--- src/rtl/uart_rx_pkg.sv ---
// UART receiver shared types: FSM states and the legal oversampling ratios.
package uart_rx_pkg;

    typedef enum logic [2:0] {
        IDLE,
        START,
        DATA,
        PARITY,
        STOP
    } state_t;

    localparam logic [5:0] PRESC_8  = 6'd8;
    localparam logic [5:0] PRESC_16 = 6'd16;
    localparam logic [5:0] PRESC_32 = 6'd32;

    function automatic logic [5:0] legal_presc(input logic [5:0] p);
        logic [5:0] r;
        case (p)
            PRESC_8, PRESC_16, PRESC_32: r = p;
            default:                     r = PRESC_8;
        endcase
        return r;
    endfunction

endpackage

--- src/rtl/uart_rx_sampler.sv ---
// Edge/bit counters and bit decision for uart_rx.
// UART_RX_MAJORITY_SAMPLE_EN selects a 3-sample vote instead of one mid sample.
module uart_rx_sampler
    import uart_rx_pkg::*;
#(
    parameter int BW = 4
) (
    input  logic          CLK,
    input  logic          RST,
    input  logic          rx_in,
    input  logic          en,
    input  logic          bit_en,
    input  logic [5:0]    p,
    output logic [5:0]    edge_cnt,
    output logic [BW-1:0] bit_cnt,
    output logic          bit_val,
    output logic          bit_end
);

    logic [5:0] half;
    logic       s_mid;
    logic       vote;

    assign half    = p >> 1;
    assign bit_end = en && (edge_cnt == p - 6'd1);

`ifdef UART_RX_MAJORITY_SAMPLE_EN
    logic s_lo;

    assign vote = (s_lo & s_mid) | (s_lo & rx_in) | (s_mid & rx_in);

    always_ff @(posedge CLK or negedge RST) begin
        if (!RST)
            s_lo <= 1'b0;
        else if (en && edge_cnt == half - 6'd1)
            s_lo <= rx_in;
    end
`else
    assign vote = s_mid;
`endif

    always_ff @(posedge CLK or negedge RST) begin
        if (!RST) begin
            edge_cnt <= '0;
            bit_cnt  <= '0;
            s_mid    <= 1'b0;
            bit_val  <= 1'b0;
        end else begin
            if (!en || bit_end)
                edge_cnt <= '0;
            else
                edge_cnt <= edge_cnt + 6'd1;
            if (!bit_en)
                bit_cnt <= '0;
            else if (bit_end)
                bit_cnt <= bit_cnt + BW'(1);
            if (en && edge_cnt == half)
                s_mid <= rx_in;
            // decision lands at P/2+1 in both builds
            if (en && edge_cnt == half + 6'd1)
                bit_val <= vote;
        end
    end

endmodule

--- src/rtl/uart_rx.sv ---
// Oversampling UART receiver: frame FSM, shifter and parity check.
// Bit sampling rule chosen by UART_RX_MAJORITY_SAMPLE_EN (see uart_rx_sampler).
module uart_rx
    import uart_rx_pkg::*;
#(
    parameter int DATA_WIDTH = 8
) (
    input  logic                  CLK,
    input  logic                  RST,
    input  logic                  RX_IN,
    input  logic [5:0]            Prescale,
    input  logic                  PAR_EN,
    input  logic                  PAR_TYP,
    output logic [DATA_WIDTH-1:0] P_DATA,
    output logic                  data_valid,
    output logic                  par_err,
    output logic                  stp_err
);

    localparam int BW = $clog2(DATA_WIDTH) + 1;

    state_t                state;
    logic [5:0]            p_lat;
    logic                  par_en_q;
    logic                  par_typ_q;
    logic                  armed;
    logic                  perr;
    logic [DATA_WIDTH-1:0] shreg;
    logic [5:0]            edge_cnt;
    logic [BW-1:0]         bit_cnt;
    logic                  bit_val;
    logic                  bit_end;

    uart_rx_sampler #(.BW(BW)) u_sampler (
        .CLK      (CLK),
        .RST      (RST),
        .rx_in    (RX_IN),
        .en       (state != IDLE),
        .bit_en   (state == DATA),
        .p        (p_lat),
        .edge_cnt (edge_cnt),
        .bit_cnt  (bit_cnt),
        .bit_val  (bit_val),
        .bit_end  (bit_end)
    );

    always_ff @(posedge CLK or negedge RST) begin
        if (!RST) begin
            state      <= IDLE;
            p_lat      <= '0;
            par_en_q   <= 1'b0;
            par_typ_q  <= 1'b0;
            armed      <= 1'b0;
            perr       <= 1'b0;
            shreg      <= '0;
            P_DATA     <= '0;
            data_valid <= 1'b0;
            par_err    <= 1'b0;
            stp_err    <= 1'b0;
        end else begin
            data_valid <= 1'b0;
            par_err    <= 1'b0;
            stp_err    <= 1'b0;
            // a start needs the line seen high since reset
            if (RX_IN)
                armed <= 1'b1;
            unique case (state)
                IDLE: begin
                    if (armed && !RX_IN) begin
                        state     <= START;
                        p_lat     <= legal_presc(Prescale);
                        par_en_q  <= PAR_EN;
                        par_typ_q <= PAR_TYP;
                        perr      <= 1'b0;
                    end
                end
                START: begin
                    if (bit_end)
                        state <= bit_val ? IDLE : DATA;
                end
                DATA: begin
                    if (bit_end) begin
                        shreg <= {bit_val, shreg[DATA_WIDTH-1:1]};
                        if (bit_cnt == BW'(DATA_WIDTH - 1))
                            state <= par_en_q ? PARITY : STOP;
                    end
                end
                PARITY: begin
                    if (bit_end) begin
                        if (bit_val != (^shreg ^ par_typ_q)) begin
                            par_err <= 1'b1;
                            perr    <= 1'b1;
                        end
                        state <= STOP;
                    end
                end
                STOP: begin
                    if (bit_end) begin
                        if (!bit_val) begin
                            stp_err <= 1'b1;
                        end else if (!perr) begin
                            P_DATA     <= shreg;
                            data_valid <= 1'b1;
                        end
                        if (!RX_IN) begin
                            state     <= START;
                            p_lat     <= legal_presc(Prescale);
                            par_en_q  <= PAR_EN;
                            par_typ_q <= PAR_TYP;
                            perr      <= 1'b0;
                        end else begin
                            state <= IDLE;
                        end
                    end
                end
                default: state <= IDLE;
            endcase
        end
    end

endmodule

--- config.mk ---
export PLATFORM = ihp-sg13g2
export DESIGN_NAME = uart_rx
export DESIGN_NICKNAME = d
export VERILOG_FILES = /design/src/rtl/uart_rx_pkg.sv /design/src/rtl/uart_rx_sampler.sv /design/src/rtl/uart_rx.sv
export SDC_FILE = /design/constraint.sdc
export NUM_CORES = 1
export LEC_CHECK = 0
export ABC_AREA = 1
export BUFFER_PORTS_ARGS = -buffer_cell sg13g2_buf_2
export CAP_MARGIN = 20
export CORE_UTILIZATION = 57
export DETAILED_ROUTE_END_ITERATION = 10
export PLACE_DENSITY = 0.82
export SYNTH_ARGS = -nofsm -noshare
export SYNTH_HDL_FRONTEND = slang
export SYNTH_SLANG_ARGS = --single-unit
--- constraint.sdc ---
create_clock -name CLK -period 1.73 [get_ports CLK]
set_clock_uncertainty 0.1 [all_clocks]
set_input_delay 0.346 -clock CLK [delete_from_list [all_inputs] [get_ports CLK]]
set_output_delay 0.346 -clock CLK [all_outputs]
set_load 0.005 [all_outputs]
==> run metrics, run 1 <==
fill cell count 342; H-Tree Level Count 3; Final ANT Viol Nets 0; worst skew pair latency 0.23 ns; Compound-Gate Fraction of Synth Area 9.805%; GRT overflow 0; switching share of total power 24.85%; setup repair bufs after CTS 0; final hold violation count 0; Ant. Diodes 0; tap cells 0; Multi-input gate area 0.001510 mm^2; max-slew violations 0; CTS Buffer Depth 2; multiplexer area fraction after synthesis 0.9756%; Util after Layout 64.87%; Mapped Cells 240; worst-path maximum fanout 8; Post-DP HPWL 4309 um; Chip Width 115.8 um; # clock sinks 41; largest net degree at the start of global routing 9; Worst Hold End armed; TritonCTS Buffers 9; actual slew at the worst max-slew pin 0.2468 ns; FP Rows 21; Data arrival, critical path 1.49 ns; area delta synth->final 10.98%; number of vias in the routed layout 1614; Seq/Total Area, Yosys 54.00%; Comb pwr share 20.9%; first-pass GRT wire length 9345 um; synth warn 1; power per cell area 598.9 mW/mm^2; synthesized area 0.003720 mm^2; drt first pass iters 4; IO Count 22; post-synthesis xor/xnor area fraction 5.854%; core area 0.006363 mm^2; DRT iter0 DRCs 52; DIE AREA 0.01341 mm^2; hold_sp armed; # hold bufs at CTS 0; Simple-Gate Fraction of Synth Area 23.95%; Clock Power Share 17.0%; Reg-to-Reg End P_DATA[0]; leakage 155.3 nW; hold depth 1; P_sw 614.4 uW; cell internal pwr 1.857 mW; R2R Setup Slk 0.25 ns; ratio of cells with drive above 1 in the final layout 13.64%; maximum clock frequency 675.5 MHz; Mapped Nets 251; DR WL/cell 19.47 um; Initial Util 58.45%; critical path class reg2reg; GRT Util Overall 6.182%; sequential power share 62.2%; # DRC 0; Yosys reg bits 41; count of different cell masters after synthesis 22; max_slew headroom 90.16%; Hold WC Path Type reg2reg; fin nets 292; setup TNS 0 ns; average size of a mapped cell 15.50 um^2; Max-cap violations 0; initial antenna violation count 0; PortBufs 21; Storage cell area 0.002009 mm^2; Worst Path Required 1.74 ns; endpoint type of the worst setup path flip-flop; vias in the first global route 1630; main combinational cell family by area after synthesis simple AND/OR/NAND/NOR gates; FF-to-FF path depth 10; # setup viols final 0; max-fanout violation count 0; CTS root buffer buf_4; final period utilization 85.57%; RSZ-0062 raised after global routing no; Worst-path clk slew 0.04 ns; Worst setup SP type flip-flop; VDD IR max 5.912 mV; gpl congestion 0.4559; status finished, final reports clean; Final min period 1.480 ns; Routed WL 5569 um; CTS tree built; average vias per placed instance 5.643; die height 115.8 um; reg2reg start u_sampler.edge_cnt[5]; post_cts resized 0
[cell usage in the layout (no fill, tap or decap), types with 7 or more instances in the layout]
cell type,count
xnor2_1,13
inv_1,35
buf_2,21
buf_4,9
nor2_1,20
buf_1,12
a21oi_1,7
nand2_1,57
nor3_1,7
nand3_1,8
o21ai_1,30
dfrbpq_1,41
[worst max-delay path, cell delays in order (launching register included)]
cell and delay [ns]:
dfrbpq_1 0.24, xnor2_1 0.13, nand2_1 0.09, nand2_1 0.05, nand2_1 0.05, nand3_1 0.04, buf_1 0.19, inv_4 0.06
nand2_2 0.06, buf_1 0.16, mux2_1 0.19
[registers in the layout (all words and copies together) (netlist names)]
| name | count |
|---|---|
| par_err | 1 |
| perr | 1 |
| p_lat | 3 |
| stp_err | 1 |
| P_DATA | 8 |
| shreg | 8 |
| armed | 1 |
| u_sampler.bit_cnt | 4 |
| state | 3 |
| u_sampler.s_mid | 1 |
| par_en_q | 1 |
| u_sampler.edge_cnt | 6 |
| par_typ_q | 1 |
| u_sampler.bit_val | 1 |
| data_valid | 1 |
[through the flow]
| stage | instance area [um^2] | setup WS, ns | std cells | hold slack (ns) | power (mW) |
|---|---|---|---|---|---|
| 6_report | 4128 | 0.2497 | 286 | 0.1915 | 2.472 |
| 3_3_place_gp | 3959 | 0.3018 | 270 | 0.1752 | 2.047 |
| 5_1_grt | 4128 | 0.09370 | 286 | 0.1905 | 2.617 |
| 3_5_place_dp | 3959 | 0.2630 | 270 | 0.1808 | 2.062 |
| 2_1_floorplan | 3720 | 0.5334 | 240 | 0.1636 | 1.937 |
| 4_1_cts | 4128 | 0.2475 | 286 | 0.1890 | 2.483 |
[power groups by stage]
stage | Clock (mW) | Sequential, mW | Combinational [mW]
global route | 0.470 | 1.55 | 0.598
CTS | 0.434 | 1.54 | 0.513
global placement | 0 | 1.55 | 0.496
floorplan | 0 | 1.53 | 0.407
detailed placement | 0 | 1.55 | 0.509
finish | 0.420 | 1.54 | 0.515
[logic make-up (layout without fill, tap and decap cells)]
group,Yosys count,count (layout)
AND/OR/NAND/NOR,111,111
flip-flops,41,41
AO/OA/AOI/OAI,39,39
buffers and inverters,32,78
XOR/XNOR,15,15
multiplexers,2,2
[routing by layer]
| layer | vias to the layer above | share of wire (%) | wire, um | track usage, % |
|---|---|---|---|---|
| Metal2 | 695 | 56 | 3118 | 16.30 |
| Metal5 | - | 0 | 0 | 0 |
| Metal4 | 0 | 1.8 | 98 | 0 |
| Metal3 | 30 | 42 | 2351 | 9.347 |
| Metal1 | 889 | - | - | - |
[how the worst max path moves through the flow]
stage / end / cells past startpoint / from
detailed placement: P_DATA[0] / 10 / u_sampler.edge_cnt[5]
global route: par_typ_q / 9 / u_sampler.edge_cnt[5]
floorplan: par_typ_q / 9 / u_sampler.edge_cnt[5]
global placement: P_DATA[0] / 10 / u_sampler.edge_cnt[5]
CTS: P_DATA[0] / 10 / u_sampler.edge_cnt[5]
finish: P_DATA[0] / 10 / u_sampler.edge_cnt[5]
[final cells by class]
class / instances / share of cell area [%]
Timing Repair Buffer: 33 / 6.725
Clock inverter: 7 / 0.9231
Multi-Input combinational cell: 167 / 36.57
Inverter: 29 / 3.956
Sequential cell: 41 / 48.66
Clock buffer: 9 / 3.165
[cell usage after synthesis]
cell | number | share of area, %
buf_4 | 2 | 0.78
nor2_1 | 20 | 3.9
nor2_2 | 1 | 0.29
xnor2_1 | 13 | 5.1
nor3_1 | 7 | 1.7
nand4_1 | 2 | 0.59
inv_4 | 1 | 0.29
nand2_1 | 57 | 11
nor2b_1 | 3 | 0.73
xor2_1 | 2 | 0.78
nor4_1 | 3 | 0.88
inv_1 | 28 | 4.1
nand3_1 | 8 | 2.0
nand3b_1 | 1 | 0.34
o21ai_1 | 30 | 7.3
a21oi_1 | 7 | 1.7
dfrbpq_1 | 41 | 54
buf_2 | 1 | 0.24
mux2_1 | 2 | 0.98
a21oi_2 | 2 | 0.78
nand2b_1 | 4 | 0.98
nand2_2 | 5 | 1.5
(Power assumes the default switching activity.)
==> inputs of run 2 (changes only) <==
--- a/config.mk
+++ b/config.mk
@@ -10,6 +10,8 @@
 export CAP_MARGIN = 20
 export CORE_UTILIZATION = 57
 export DETAILED_ROUTE_END_ITERATION = 10
+export GPL_TIMING_DRIVEN = 0
+export HOLD_SLACK_MARGIN = 0.12
 export PLACE_DENSITY = 0.82
 export SYNTH_ARGS = -nofsm -noshare
 export SYNTH_HDL_FRONTEND = slang
==> constraint.sdc (replaced) <==
create_clock -name CLK -period 1.73 [get_ports CLK]
set_clock_uncertainty 0.1 [all_clocks]
set_input_delay 0.173 -clock CLK [delete_from_list [all_inputs] [get_ports CLK]]
set_output_delay 0.173 -clock CLK [all_outputs]
set_load 0.005 [all_outputs]
==> run 2 against run 1 <==
  * Critical path depth decreased by 3
  * Die area unchanged
  * Combinational power increased by 16%
  * Sequential power about the same
  * Sequential share of layout area decreased by 2.3 points
  * First-iteration DRC count increased by 94%
  * Total power increased by 3.2%
  * Routed wire length increased by 15%
  * Non-clock buffer count increased by 15
  * Critical path type is now in2reg
  * Largest power group unchanged
==> run metrics, run 2 (synthesized netlist as in run 1, its figures left out) <==
final hold violation count 0 (unchanged); setup TNS 0 ns (unchanged); worst-path maximum fanout 2 (-6); endpoint type of the worst setup path flip-flop; area post-placement 0.003983 mm^2 (+0.60%); Worst Path Required 1.73 ns (about the same); VDD IR max 5.729 mV (-3.1%); final period utilization 97.38% (+12 points); Ant. Diodes 0 (unchanged); power per cell area 588.9 mW/mm^2 (-1.7%); CTS tree built; Regs by FF count P_DATA (8), shreg (8), u_sampler.edge_cnt (6); Data arrival, critical path 1.69 ns (+0.20 ns); FP Rows 21 (unchanged); area delta synth->final 16.49%; max-fanout violation count 0 (unchanged); drt first pass iters 4 (unchanged); R2R Setup Slk 0.10 ns (-0.15 ns); switching share of total power 25.56% (+0.70 points); Metal2 WL 3541 um (+14%); max-slew violations 0 (unchanged); Post-DP HPWL 4726 um (+9.7%); Chip Width 115.8 um (unchanged); Initial Util 58.45% (unchanged); tap cells 0 (unchanged); Critical Path Slowest Stage Cell dlygate4sd3_1; largest stage delay on the critical path 0.43 ns (+0.19 ns); vias in the first global route 1816 (+11%); Worst setup SP type input port; average vias per placed instance 5.797 (+2.7%); # clock sinks 41 (unchanged); DRT iter0 DRCs 101 (+94%); PortBufs 21 (unchanged); ratio of cells with drive above 1 in the final layout 14.95% (+1.3 points); leakage 150.0 nW (-3.4%); commonest non-fill, non-tap cell in the layout nand2_1; CTS Buffer Depth 2 (unchanged); number of vias in the routed layout 1745 (+8.1%); # setup viols final 0 (unchanged); Hold Slack 0.1769 ns (-0.01465 ns); CP top delay family buffers and inverters; Comb pwr share 23.3% (+2.4 points); most frequent cells in the layout nand2_1 (57), dfrbpq_1 (41), inv_1 (35); crit path buf inv count 4 (+1); CTS root buffer buf_4; GRT overflow 0 (unchanged); GRT Util Overall 6.874% (+0.69 points); Final min period 1.685 ns (+0.2044 ns); worst skew pair latency 0.23 ns (about the same); Final ANT Viol Nets 0 (unchanged); Clock Power Share 16.5% (-0.5 points); maximum clock frequency 593.6 MHz (-12%); IO Count 22 (unchanged); dpl cells 271 (+0.37%); Hold WC Path Type in2async; Max-cap violations 0 (unchanged); cell internal pwr 1.899 mW (+2.3%); die height 115.8 um (unchanged); crit-path most repeated cell dlygate4sd3_1; fin nets 307 (+5.1%); max_slew headroom 90.79% (+0.64 points); first-pass GRT wire length 10540 um (+13%); core area 0.006363 mm^2 (unchanged); fin area 0.004333 mm^2 (+5.0%); final cell count without fillers 301 (+5.2%); largest net degree at the start of global routing 9 (unchanged); H-Tree Level Count 3 (unchanged); P_sw 652.2 uW (+6.2%); DR WL/cell 21.21 um (+8.9%); initial antenna violation count 0 (unchanged); critical path class in2reg; Worst-path clk slew 0.05 ns (about the same); sequential power share 60.2% (-2.0 points); WL Metal3 2585 um (+10%); status finished, final reports clean; actual slew at the worst max-slew pin 0.2308 ns (-0.01603 ns); Routed WL 6384 um (+15%); TritonCTS Buffers 9 (unchanged); DIE AREA 0.01341 mm^2 (unchanged); gpl congestion 0.4567 (+0.18%); worst path cell trace dlygate4sd3_1 > buf_2 > nor4_1 > dlygate4sd3_1 > a21oi_2 > dlygate4sd3_1 > a21oi_1; # DRC 0 (unchanged); WL Metal4 257 um (+160%)
## run 2: cell count changes in the layout (fill, tap and decap cells not counted), sizes merged
| cell | previous run | this run |
|---|---|---|
| buf | 42 | 49 |
| dlygate4sd3 | 0 | 8 |
## run 2: power by group through the flow
stage                     Combinational [mW]  Clock (mW)  Sequential (mW)
after floorplan                        0.407           0             1.53
after global placement                 0.491           0             1.55
after detailed placement               0.517           0             1.55
after CTS                              0.541       0.429             1.54
after global routing                   0.671       0.466             1.55
final                                  0.595       0.420             1.54
## run 2: stage by stage
stage / power (mW) / util, % / worst slack (ns)
after detailed placement: 2.070 / 62.59 / 0.07012
after global routing: 2.688 / 68.09 / -0.02058
after global placement: 2.040 / 61.45 / 0.3466
final: 2.552 / 68.09 / 0.04527
after floorplan: 1.937 / - / 0.5334
after CTS: 2.507 / 67.29 / 0.02014
## run 2: metal layers
layer,track usage [%],vias to the layer above,part of all wire (%)
Metal3,9.843,41,40
Metal4,0,0,4.0
Metal2,18.86,786,55
Metal1,-,918,-
Metal5,0,-,0
## run 2: what timing repair did
item	CTS	global route
hold endpoints to repair	7	0
endpoints found under the setup margin	0	9
hold buffers	8	0
setup buffers	0	6
resized for setup	0	3
## run 2: final timing paths
path,from,end,cells after the start
worst max-delay path,Prescale[0],p_lat[5],7
worst min-delay path,RST,u_sampler.s_mid,2
min in group CLK,P_DATA[1],P_DATA[1],2
worst min register to register,P_DATA[1],P_DATA[1],2
worst max register to register,u_sampler.edge_cnt[5],p_lat[5],10
max in group asynchronous,RST,P_DATA[2],5
## run 2: layout make-up
cell class,instances,area (um^2)
Fill cell,308,2030
Sequential cell,41,2009
Multi-Input combinational cell,167,1513
Timing Repair Buffer,45,440.9
Inverter,29,163.3
Clock buffer,9,130.6
Clock inverter,7,38.10
Buffer,3,38.10
